==> src/rtl/cfg_out_pea_loader.sv <==
// Stream loader for the per-row PEA output-selector configuration store.
// Each accepted word fills one KMEM slot of every [row][output] selector, starting at a base slot.
module cfg_out_pea_loader #(
    parameter int N               = 4,
    parameter int KMEM_SIZE       = 8,
    parameter int LOG_M           = 3,
    parameter int N_CFG_ADDR_BITS = 3
) (
    input  logic                                          clk_i,
    input  logic                                          rst_ni,
    input  logic                                          start_i,
    input  logic [N_CFG_ADDR_BITS-1:0]                    base_slot_i,
    input  logic [N_CFG_ADDR_BITS:0]                      n_slots_i,
    input  logic                                          abort_i,
    input  logic                                          cfg_valid_i,
    input  logic [2*N*LOG_M-1:0]                          cfg_data_i,
    output logic                                          cfg_ready_o,
    output logic                                          busy_o,
    output logic                                          done_o,
    output logic [N-1:0][1:0][KMEM_SIZE-1:0][LOG_M-1:0]   reg_cfg_sel_out_pea_o
);

    localparam logic [N_CFG_ADDR_BITS:0]   MAX_COUNT = (N_CFG_ADDR_BITS+1)'(KMEM_SIZE);
    localparam logic [N_CFG_ADDR_BITS-1:0] LAST_SLOT = N_CFG_ADDR_BITS'(KMEM_SIZE-1);
    localparam logic [N_CFG_ADDR_BITS:0]   ONE_LEFT  = (N_CFG_ADDR_BITS+1)'(1);

    typedef enum logic [1:0] {
        IDLE = 2'd0,
        LOAD = 2'd1,
        DONE = 2'd2
    } state_t;

    state_t                     state, state_next;
    logic [N_CFG_ADDR_BITS-1:0] ptr;
    logic [N_CFG_ADDR_BITS:0]   rem;
    logic                       accept;
    logic                       launch;

    function automatic logic [N_CFG_ADDR_BITS:0] sat_count(input logic [N_CFG_ADDR_BITS:0] n);
        if (n > MAX_COUNT) return MAX_COUNT;
        return n;
    endfunction

    function automatic logic [N_CFG_ADDR_BITS-1:0] next_slot(input logic [N_CFG_ADDR_BITS-1:0] p);
        if (p == LAST_SLOT) return '0;
        return p + 1'b1;
    endfunction

    // Abort wins over a same-cycle beat, so that beat is never written.
    assign accept = (state == LOAD) && cfg_valid_i && !abort_i;
    assign launch = (state == IDLE) && start_i && (n_slots_i != '0);

    always_ff @(posedge clk_i) begin
        if (!rst_ni) state <= IDLE;
        else         state <= state_next;
    end

    always_comb begin
        state_next = state;
        case (state)
            IDLE: begin
                if (start_i) state_next = (n_slots_i == '0) ? DONE : LOAD;
            end
            LOAD: begin
                if (abort_i)                            state_next = IDLE;
                else if (cfg_valid_i && rem == ONE_LEFT) state_next = DONE;
            end
            DONE:    state_next = IDLE;
            default: state_next = IDLE;
        endcase
    end

    always_comb begin
        cfg_ready_o = (state == LOAD);
        busy_o      = (state != IDLE);
        done_o      = (state == DONE);
    end

    always_ff @(posedge clk_i) begin
        if (!rst_ni) begin
            ptr                   <= '0;
            rem                   <= '0;
            reg_cfg_sel_out_pea_o <= '0;
        end else if (launch) begin
            ptr <= base_slot_i;
            rem <= sat_count(n_slots_i);
        end else if (accept) begin
            for (int i = 0; i < N; i++) begin
                for (int j = 0; j < 2; j++) begin
                    reg_cfg_sel_out_pea_o[i][j][ptr] <= cfg_data_i[(i*2+j)*LOG_M +: LOG_M];
                end
            end
            ptr <= next_slot(ptr);
            rem <= rem - 1'b1;
        end
    end

endmodule

==> config.mk <==
export PLATFORM = ihp-sg13g2
export DESIGN_NAME = cfg_out_pea_loader
export DESIGN_NICKNAME = d
export VERILOG_FILES = /design/src/rtl/cfg_out_pea_loader.sv
export SDC_FILE = /design/constraint.sdc
export NUM_CORES = 1
export LEC_CHECK = 0
export ABC_AREA = 1
export BUFFER_PORTS_ARGS = -buffer_cell sg13g2_buf_2
export CORE_MARGIN = 35
export CORE_UTILIZATION = 54
export CTS_CLUSTER_DIAMETER = 200
export CTS_CLUSTER_SIZE = 6
export DETAILED_ROUTE_END_ITERATION = 16
export PLACE_DENSITY = 0.9
export RECOVER_POWER = 50
export SYNTH_ARGS = -nofsm -noshare
export SYNTH_HDL_FRONTEND = slang
export SYNTH_SLANG_ARGS = --single-unit
==> constraint.sdc <==
create_clock -name clk_i -period 3.76 [get_ports clk_i]
set_clock_uncertainty 0.2 [all_clocks]
set_input_delay 0.188 -clock clk_i [delete_from_list [all_inputs] [get_ports clk_i]]
set_output_delay 0.188 -clock clk_i [all_outputs]
set_load 0.1 [all_outputs]
* Word level (Yosys, flattened, before mapping) *
Index checks and enable logic that the tools add are counted.

word-level totals
  flip-flop bits (word level) = 201
  bits in latches = 0
  RAM bits = 0
  bits in read-only memories = 0
  bits of input ports = 36
  output and inout port bits = 195
  word-level logic and storage cells = 123
  memories = 0

operators by class
  add/subtract/negate cells = 2
  $mul = 0
  div/mod/pow operators = 0
  magnitude comparators = 3
  eq/ne operators = 6
  shifts and indexed selects = 0
  mux-type cells = 30
  bitwise gates (word level) = 1
  reductions and logical operators = 14

operators with widths
  kind                                                                                 count
  24-bit bitwise mux                                                                   8
  4-bit 2-to-1 mux                                                                     4
  3-bit 2-to-1 mux                                                                     5
  3-bit demux with 3-bit select                                                        1
  2-bit 2-to-1 mux                                                                     4
  1-bit 2-to-1 mux                                                                     7
  1-bit logical AND                                                                    6
  4-bit by 1-bit == test with 1-bit output, second input constant                      1
  4-bit greater-than comparator, second input constant                                 1
  4-bit logical NOT                                                                    1
  3-bit by 4-bit less-than comparator with 1-bit output, second input constant         1
  2-bit one-hot mux with 2 select lines                                                1
  2-bit AND reduction                                                                  2
  2-bit nonzero test                                                                   2
  4-bit nonzero test                                                                   1
  4-bit by 1-bit subtractor with 4-bit output, second input constant                   1
  3-bit by 1-bit adder with 3-bit output, second input constant                        1
  3-bit == test, second input constant                                                 1
  3-bit by 1-bit greater-or-equal comparator with 1-bit output, second input constant  1
  3-bit by 2-bit != test with 1-bit output, second input constant                      1
  2-bit by 1-bit == test with 1-bit output, second input constant                      1
  2-bit == test, second input constant                                                 1
  2-bit logical NOT                                                                    1
  2-bit != test, second input constant                                                 1
  2 further kinds                                                                      2

* Logic depth before layout (Yosys ltp) *
Gate-level depths: netlist of run 1.

  word-level depth = 9
  mapped depth = 10
  depth with buffers taken out = 8

* Worst setup path before layout of run 1 *
Ideal clock, no wire load.

  path kind = reg-to-reg
  start = register state[0]
  end = register reg_cfg_sel_out_pea_o[114] (netlist name)
  setup time = 119 ps
  arrival time = 1,004 ps
  data required time = 3,441 ps
  setup slack = 2,437 ps
  stages on the path, launching flop included = 10
  buffers on the path = 2
  period minus slack after synthesis = 1,323 ps
  cells stage by stage = dfrbpq_1 > inv_4 > nor3_2 > nand3_1 > nor2b_2 > buf_8 > nand2_2 > buf_8 > nand2b_2 > nor2b_2

between the ends
  longest elaborated chain between the ends = 5
  elaborated cells between the ends (all ways) = 8
  classes of those cells = eq/ne: 1; bitwise: 1; reduce/logical: 6

RTL lines
  what                                    line  source
  start, declared                         33    state_t state, state_next;
  start signal, assigned                  55    else state <= state_next;
  2-bit logical NOT                       51    assign launch = (state == IDLE) && start_i && (n_slots_i != '0);
  1-bit logical AND (2 in a row)          51
  1-bit NOT (no source line)              --
  2-bit AND reduction (no source line) *  --
  end signal, assigned by index           90    reg_cfg_sel_out_pea_o[i][j][ptr] <= cfg_data_i[(i*2+j)*LOG_M +: LOG_M];
  end, declared                           20    output logic [N-1:0][1:0][KMEM_SIZE-1:0][LOG_M-1:0] reg_cfg_sel_out_pea_o

Every way passes the cells marked *; elsewhere a longest branch is shown, timed or not.
A chain may end at the register's enable or synchronous reset.

* Final worst setup path of run 1 *
  start = input port abort_i
  end = register reg_cfg_sel_out_pea_o[59] (netlist name)

between the ends
  longest elaborated chain between the ends = 3

RTL lines
  what                                  line  source
  start, declared                       14    input logic abort_i,
  1-bit logical NOT                     50    assign accept = (state == LOAD) && cfg_valid_i && !abort_i;
  1-bit logical AND                     50
  2-bit AND reduction (no source line)  --

Every way passes these cells.

==> flow_metrics.tcl, run 1 <==
set metrics [dict create \
    clkSinkCount 201 \
    gp_congestion 0.558 \
    syn_inst 1029 \
    vdd_drop_max_v 0.00449 \
    core_mm2 0.0310 \
    antenna_found_initial 0 \
    root_buffer "buf_8" \
    reg2reg_slack_ns 1.39 \
    required_ns 3.73 \
    ff_latch_area_mm2 0.00985 \
    hold_start "n_slots_i[3]" \
    tightest_slew_ns 0.492 \
    initial_core_util_pct 55.5 \
    ant_nets 0 \
    row_count 46 \
    clkLatencyLatePin_ns 0.30 \
    synth_cell_type_count 25 \
    crit_family "buffers and inverters" \
    setup_viol 0 \
    diodes 0 \
    reg2reg_depth 11 \
    path_buf_inv 7 \
    setup-tns-final_ns 0 \
    chipWidth_um 248 \
    hp-class "input port to flip-flop" \
    drc_errors 0 \
    critPathKind "input port to flip-flop" \
    whs_ns 0.0606 \
    grt_pass1_wl_um 67100 \
    fin_util_pct 73.0 \
    n_tap_cell 0 \
    clk_path_buf_depth 3 \
    htreeDepth 3 \
    area_growth_pct 31.7 \
    dr.first_iter.drc_count 651 \
    multi_input_area_mm2 0.00565 \
    synth.cell_area_mm2 0.0172 \
    cp-start-kind "input port" \
    yosys_warnings 1 \
    ys_seq_area_share_pct 57.3 \
    maxCapViolCount 0 \
    min_period_over_period_pct 64.3 \
    finalWirelength_um 46200 \
    num_io_pins 231 \
    die_y_um 248 \
    status "finished, final reports clean" \
    final.min_clock_period_ns 2.42 \
    avgRoutedWirePerCell_um 29.9 \
    maxSlewViolCount 0 \
    leakagePower_nw 685 \
    critPathCaptureType "flip-flop" \
    min_to "rem[2]" \
    cp_slowest_cell "dlygate4sd3_1" \
    rsz0062_at_grt "false" \
    fin_nets 1576 \
    overflow 0 \
    power.density_mw_per_mm2 253 \
    cp.arrival_ns 2.39 \
    track_usage_pct 9.64 \
    syn_area_per_cell_um2 16.7 \
    ctsResizeCount 0 \
    drv_fanout 0 \
    r2r-start "state[0]" \
    crit_fanout 8 \
    slowest_delay_ns 0.42 \
    mostFrequentLayoutCells "buf_1, dfrbpq_1, tiehi" \
    grt_max_degree 9 \
    timing.slew.headroom_pct 80.4 \
    die_area_mm2 0.0617 \
    synth_seq_cells 201 \
    grt_pass1_vias 8445 \
    clkTransAtPathRegs_ns 0.03 \
    crit_path_cell_trace "dlygate4sd3_1 > buf_2 > nor3_2 > nand2_1 > inv_4 > nand2_1 > buf_1 > buf_1 > buf_1 > o21ai_1 > dlygate4sd3_1 > a21oi_1" \
    viasPerCell 5.51 \
    dr.pass1.iters 5 \
    fillCellCount 1367 \
    layout-drive-gt1-share_pct 11.3 \
    finalHoldViolCount 0 \
    cts_tree "done" \
    cts_made_buffers 43 \
    hpwlAfterDp_um 34100 \
    final_common_cell "buf_1" \
    num_vias 8515 \
    max_freq_ghz 0.413 \
    reg2reg_to "reg_cfg_sel_out_pea_o[59]" \
    holdPathStages 6 \
    port_buffers 230 \
    path_common_cell "buf_1" \
]
-- layout make-up --
class | instances | share of cell area, %
Clock buffer | 50 | 9.06
Tie cell | 201 | 6.45
Multi-Input combinational cell | 622 | 25.0
Inverter | 113 | 2.82
Timing Repair Buffer | 358 | 13.2
Sequential cell | 201 | 43.5
-- synth_stat cells --
cell	instances	area share (%)
nand2b_1	9	0.48
xor2_1	1	0.084
nand4_1	1	0.063
tiehi	1	0.042
dfrbpq_1	201	57
buf_4	16	1.4
buf_8	14	1.9
nor3_1	77	4.1
inv_1	107	3.4
buf_2	11	0.58
nor3_2	1	0.095
nor2_1	158	6.7
inv_4	3	0.19
xnor2_1	2	0.17
buf_1	51	2.2
nor2b_1	11	0.58
o21ai_1	79	4.2
nand3b_1	1	0.074
nor2b_2	41	3.0
nand2b_2	40	3.4
nand2_2	4	0.25
nand2_1	57	2.4
nand3_1	54	2.9
inv_2	3	0.13
a21oi_1	86	4.5
-- stage by stage --
step | std cells | setup slack [ns] | power, mW | cell area, um2
after global placement | 1460 | 1.56 | 3.23 | 20400
after floorplan | 1229 | 2.44 | 3.16 | 18600
after detailed placement | 1460 | 1.50 | 3.23 | 20400
after global routing | 1545 | 1.19 | 5.84 | 22600
final | 1545 | 1.34 | 5.72 | 22600
after CTS | 1545 | 1.40 | 5.72 | 23000
-- worst max-delay path by stage --
| stage | from | to | slack, ns | cells past startpoint |
|---|---|---|---|---|
| finish | abort_i | reg_cfg_sel_out_pea_o[59] | 1.34 | 12 |
| global route | state[0] | reg_cfg_sel_out_pea_o[32] | 1.19 | 13 |
| CTS | abort_i | reg_cfg_sel_out_pea_o[116] | 1.40 | 14 |
| detailed placement | abort_i | reg_cfg_sel_out_pea_o[116] | 1.50 | 13 |
| global placement | abort_i | reg_cfg_sel_out_pea_o[44] | 1.56 | 13 |
| floorplan | state[0] | reg_cfg_sel_out_pea_o[114] | 2.44 | 9 |
-- flip-flops by register name, indices dropped and copies added, names as in the netlist --
| register | cells |
|---|---|
| ptr | 3 |
| reg_cfg_sel_out_pea_o | 192 |
| state | 2 |
| rem | 4 |
-- routing by layer --
layer | vias to the layer above | GRT usage, % | wire [um] | share of wire (%)
Metal5 | - | 0 | 0 | 0
Metal4 | 0 | 0.457 | 2460 | 5.3
Metal3 | 349 | 14.6 | 19600 | 42
Metal2 | 3925 | 24.5 | 24100 | 52
Metal1 | 4241 | - | - | -
-- where the power goes --
part	internal [mW]	total, mW	switching (mW)
combinational	0.0775	0.297	0.219
clock	1.73	2.48	0.751
sequential	2.93	2.95	0.0124
-- kinds of logic (layout without fill, tap and decap cells) --
kind of cell	after synthesis	after routing	synth area share (%)
AO/OA/AOI/OAI	165	165	8.71
other	1	201	0.0422
buffers and inverters	205	521	9.72
AND/OR/NAND/NOR	454	454	24.0
flip-flops	201	201	57.3
XOR/XNOR	3	3	0.253
-- tightest hold or removal path, stage by stage --
cell     delay [ns]
buf_2          0.06
inv_1          0.03
nand3_1        0.06
inv_1          0.06
a21oi_1        0.09
nor2_1         0.03
-- what timing repair did --
action                                 CTS  global route
hold buffers                            35             0
endpoints found under the hold margin  140             0
setup buffers                            0             0
Power figures use the tool's default switching activity.
==> run 2: changes to the inputs <==
==> constraint.sdc (replaced) <==
create_clock -name clk_i -period 2.4 [get_ports clk_i]
set_clock_uncertainty 0.2 [all_clocks]
set_input_delay 0.12 -clock clk_i [delete_from_list [all_inputs] [get_ports clk_i]]
set_output_delay 0.12 -clock clk_i [all_outputs]
set_load 0.1 [all_outputs]
==> flow_metrics.tcl, run 2 (same netlist as run 1, synthesis figures left out) <==
set metrics [dict create \
    status "finished, final reports clean" \
    reg2reg_slack_ns 0.30 \
    crit_fanout 8 \
    drc_errors 0 \
    power.density_mw_per_mm2 393 \
    clk_path_buf_depth 3 \
    die_y_um 248 \
    cts_tree "done" \
    cts_made_buffers 43 \
    tightest_slew_ns 0.476 \
    ctsResizeCount 0 \
    track_usage_pct 9.89 \
    final_common_cell "buf_1" \
    final.min_clock_period_ns 2.10 \
    chipWidth_um 248 \
    max_flop_register "reg_cfg_sel_out_pea_o" \
    max_freq_ghz 0.475 \
    drv_fanout 0 \
    ff_latch_area_mm2 0.00985 \
    critPathKind "input port to flip-flop" \
    multi_input_area_mm2 0.00565 \
    leakagePower_nw 674 \
    row_count 46 \
    cp.arrival_ns 2.08 \
    rsz0062_at_grt "false" \
    required_ns 2.38 \
    dr.first_iter.drc_count 708 \
    port_buffers 230 \
    n_tap_cell 0 \
    hold_buffers 43 \
    antenna_found_initial 0 \
    maxCapViolCount 0 \
    finalHoldViolCount 0 \
    setup_viol 0 \
    reg_top3 "reg_cfg_sel_out_pea_o (192), rem (4), ptr (3)" \
    setup-tns-final_ns 0 \
    area_growth_pct 33.1 \
    hp-class "flip-flop to flip-flop" \
    dr.pass1.iters 4 \
    ant_nets 0 \
    maxSlewViolCount 0 \
    grt_max_degree 9 \
    fin_nets 1592 \
    cts_setup_buffers 0 \
    num_io_pins 231 \
    clkSinkCount 201 \
    avgRoutedWirePerCell_um 30.4 \
    gp_congestion 0.564 \
    clkTransAtPathRegs_ns 0.02 \
    root_buffer "buf_8" \
    diodes 0 \
    timing.slew.headroom_pct 81.0 \
    overflow 0 \
    finalWirelength_um 47400 \
    critPathCaptureType "flip-flop" \
    grt_pass1_wl_um 68800 \
    min_period_over_period_pct 87.7 \
    dp_cells 1468 \
    vdd_drop_max_v 0.00453 \
    clkLatencyLatePin_ns 0.31 \
    hpwlAfterDp_um 34700 \
    layout-drive-gt1-share_pct 11.8 \
    core_mm2 0.0310 \
    layout.cells.non_filler 1561 \
    largest_register_ffs 192 \
    fin_util_pct 73.8 \
    grt_pass1_vias 8611 \
    mostFrequentLayoutCells "buf_1, dfrbpq_1, tiehi" \
    fillCellCount 1363 \
    cp-start-kind "input port" \
    htreeDepth 3 \
    viasPerCell 5.61 \
    num_vias 8754 \
    die_area_mm2 0.0617 \
    initial_core_util_pct 55.5 \
]
[run 2: cell count changes in the layout (fill, tap and decap cells not counted), sizes merged]
cell and change:
dlygate4sd3 +8, buf +8
[run 2: layer usage]
layer / vias up / global-route usage (%) / routed length [um]
Metal1: 4290 / - / -
Metal2: 4077 / 25.2 / 24300
Metal3: 387 / 14.9 / 20000
Metal4: 0 / 0.512 / 3080
Metal5: - / 0 / 0
[run 2: report_power, final]
group / internal, mW / switching [mW] / total, mW
Combinational: 0.135 / 0.350 / 0.485
Clock: 2.71 / 1.17 / 3.88
Sequential: 4.60 / 0.0202 / 4.62
[run 2: final timing paths]
| path | to | cells after the start | startpoint |
|---|---|---|---|
| setup / recovery | reg_cfg_sel_out_pea_o[147] | 10 | abort_i |
| hold / removal | reg_cfg_sel_out_pea_o[100] | 2 | reg_cfg_sel_out_pea_o[100] |
| setup reg to reg | reg_cfg_sel_out_pea_o[147] | 9 | state[0] |
| hold reg to reg | reg_cfg_sel_out_pea_o[100] | 2 | reg_cfg_sel_out_pea_o[100] |
[run 2: final cells by class]
type	count	share of cell area [%]
tie	201	6.38
timing repair buffer	374	14.1
inverter	113	2.79
multi-input combinational	622	24.7
clock buffer	50	8.97
sequential	201	43.1
[run 2: critical path, cell delays in order]
cell	delay, ns
dlygate4sd3_1	0.37
buf_2	0.08
nor3_2	0.15
nand2_1	0.25
inv_4	0.08
nand2_1	0.28
buf_1	0.22
o21ai_1	0.11
dlygate4sd3_1	0.39
a21oi_1	0.03
[run 2: metrics by stage]
step	hold slack (ns)	power (mW)	area [um2]	setup slack [ns]
after floorplan	0.0367	4.96	18600	1.08
after global placement	0.0737	5.06	20500	0.596
after detailed placement	0.0773	5.07	20500	0.502
after CTS	0.0862	8.96	23200	0.398
after global routing	0.0997	9.16	22900	0.195
final	0.0801	8.98	22900	0.296
==> run 3: changes to the inputs <==
--- a/config.mk
+++ b/config.mk
@@ -5,14 +5,13 @@
 export SDC_FILE = /design/constraint.sdc
 export NUM_CORES = 1
 export LEC_CHECK = 0
-export ABC_AREA = 1
 export BUFFER_PORTS_ARGS = -buffer_cell sg13g2_buf_2
 export CORE_MARGIN = 35
 export CORE_UTILIZATION = 54
 export CTS_CLUSTER_DIAMETER = 200
 export CTS_CLUSTER_SIZE = 6
 export DETAILED_ROUTE_END_ITERATION = 16
-export PLACE_DENSITY = 0.9
+export PLACE_DENSITY = 0.91
 export RECOVER_POWER = 50
 export SYNTH_ARGS = -nofsm -noshare
 export SYNTH_HDL_FRONTEND = slang
==> flow_metrics.tcl, run 3 <==
set metrics [dict create \
    clk_path_buf_depth 3 \
    avgRoutedWirePerCell_um 32.9 \
    yosys_warnings 1 \
    timing.slew.headroom_pct 80.2 \
    ant_nets 0 \
    mostFrequentLayoutCells "buf_1, o21ai_1, dfrbpq_1, tiehi, nand3_1" \
    hp-class "flip-flop to flip-flop" \
    layout-drive-gt1-share_pct 6.74 \
    track_usage_pct 10.0 \
    required_ns 2.39 \
    finalWirelength_um 45900 \
    largest_register_ffs 192 \
    final.min_clock_period_ns 2.36 \
    synth_compound_gate_area_share_pct 11.8 \
    finalHoldViolCount 0 \
    crit_path_cell_trace "dlygate4sd3_1 > buf_2 > nor2b_1 > buf_1 > and4_1 > buf_1 > nand3_1 > dlygate4sd3_1 > o21ai_1 > dlygate4sd3_1" \
    synth.cell_area_mm2 0.0160 \
    core_mm2 0.0286 \
    row_count 44 \
    slowest_delay_ns 0.40 \
    grt_pass1_vias 8059 \
    leakagePower_nw 604 \
    max_freq_ghz 0.424 \
    cp-start-kind "input port" \
    cts_tree "done" \
    diodes 0 \
    total_power_mw 8.81 \
    ys_top_cells_by_count "dfrbpq_1, o21ai_1, nand3_1" \
    cts_made_buffers 43 \
    drv_fanout 0 \
    synth_xor_area_share_pct 0.453 \
    maxSlewViolCount 0 \
    synth_top_area_share_pct 61.5 \
    setup-tns-final_ns 0 \
    clkLatencyLatePin_ns 0.31 \
    path_common_cell "dlygate4sd3_1" \
    ys.flop_type "dfrbpq_1" \
    muxShareOfSynthArea_pct 0.113 \
    crit_family "buffers and inverters" \
    num_vias 8313 \
    area_growth_pct 34.9 \
    grt_max_degree 9 \
    synth_cell_type_count 28 \
    dr.first_iter.drc_count 606 \
    vdd_drop_max_v 0.00696 \
    dr.pass1.iters 5 \
    critPathCaptureType "flip-flop" \
    grt_pass1_wl_um 65600 \
    syn_inst 835 \
    hpwlAfterDp_um 33800 \
    min_period_over_period_pct 98.3 \
    path_buf_inv 6 \
    root_buffer "buf_8" \
    die_area_mm2 0.0586 \
    cp.arrival_ns 2.34 \
    drc_errors 0 \
    htreeDepth 3 \
    ys_top_cells_by_area "dfrbpq_1, o21ai_1, nand3_1, nand2_1, buf_8" \
    clkTransAtPathRegs_ns 0.02 \
    chipWidth_um 242 \
    synth_comb_area_leader "simple AND/OR/NAND/NOR gates" \
    overflow 0 \
    ys_seq_area_share_pct 61.5 \
    rsz0062_at_grt "false" \
    maxCapViolCount 0 \
    status "finished, final reports clean" \
    synth.largest_area_cell "dfrbpq_1" \
    crit_fanout 8 \
    n_tap_cell 0 \
    syn_area_per_cell_um2 19.2 \
    initial_core_util_pct 56.0 \
    fin_nets 1426 \
    port_buffers 230 \
    antenna_found_initial 0 \
    gp_congestion 0.594 \
    tightest_slew_ns 0.497 \
    power.density_mw_per_mm2 408 \
    num_io_pins 231 \
    die_y_um 242 \
    cp_slowest_cell "dlygate4sd3_1" \
    critPathKind "input port to flip-flop" \
    viasPerCell 5.96 \
    synth_seq_cells 201 \
    clkSinkCount 201 \
    max_flop_register "reg_cfg_sel_out_pea_o" \
    setup_viol 0 \
    final_common_cell "buf_1" \
    yosys.area_share.simple_pct 17.6 \
    reg_top3 "reg_cfg_sel_out_pea_o (192), rem (4), ptr (3)" \
]
-- run 3: cell count changes in the layout (fill, tap and decap cells not counted), moves of 39 or more --
cell      previous run  this run
a21oi_1             86         5
inv_1              107         6
nand2_1             59       100
nand2b_2            40         1
nand3_1             54       183
nor2_1             158         4
nor2b_2             41         0
nor3_1              77         3
o21ai_1             79       201
-- run 3: worst paths after layout --
path	startpoint	to	slack [ns]	cells after the start
hold / removal	reg_cfg_sel_out_pea_o[46]	reg_cfg_sel_out_pea_o[46]	0.08	2
setup / recovery	cfg_valid_i	reg_cfg_sel_out_pea_o[85]	0.04	10
hold reg to reg	reg_cfg_sel_out_pea_o[46]	reg_cfg_sel_out_pea_o[46]	0.08	2
setup reg to reg	state[1]	reg_cfg_sel_out_pea_o[85]	0.11	9
-- run 3: stage by stage --
step | area (um2) | utilization [%] | setup slack (ns) | instances | hold slack [ns]
after floorplan | 17500 | - | 1.13 | 1035 | 0.0188
final | 21600 | 75.5 | 0.0411 | 1395 | 0.0799
after detailed placement | 19100 | 67.0 | 0.588 | 1299 | 0.0797
after CTS | 21900 | 76.8 | 0.135 | 1395 | 0.0862
after global routing | 21600 | 75.5 | 0.0154 | 1395 | 0.0958
after global placement | 19100 | 67.0 | 0.701 | 1299 | 0.0745
-- run 3: final cells by class --
class	instances	area, um2
sequential	201	9850
clock buffer	50	2050
multi-input combinational	541	4810
tie	201	1460
inverter	7	43.5
timing repair buffer	395	3380
fill	1169	6990
-- run 3: worst reg2reg max path, stage delays in order, from the launching register on --
cell and delay [ns]:
dfrbpq_1 0.18, nand2b_2 0.17, inv_4 0.07, buf_1 0.16
and4_1 0.31, buf_1 0.17, nand3_1 0.10, dlygate4sd3_1 0.40
o21ai_1 0.04, dlygate4sd3_1 0.38
-- run 3: power breakdown --
part           switching, mW  total [mW]  internal [mW]
clock network           1.15        3.86           2.71
logic                  0.256       0.359          0.103
registers             0.0155        4.59           4.58
total                   1.42        8.81           7.39
-- run 3: cells by family (layout without fill, tap and decap cells) --
logic type,count (synthesis),count (layout)
multiplexers,1,1
buffers and inverters,92,452
AND/OR/NAND/NOR,327,327
AO/OA/AOI/OAI,208,208
XOR/XNOR,5,5
flip-flops,201,201
other,1,201
-- run 3: timing repair --
action	4_1_cts	5_1_grt
endpoints found under the setup margin	0	0
endpoints found under the hold margin	194	0
hold buffers	46	0
resized for setup	0	0
setup buffers	0	0
-- run 3: layer usage --
layer	global-route usage, %	part of all wire, %	wire length (um)	up-vias
Metal1	-	-	-	3991
Metal5	0	0	0	-
Metal3	15.2	43	19700	374
Metal2	25.1	51	23300	3948
Metal4	1.02	6.4	2920	0
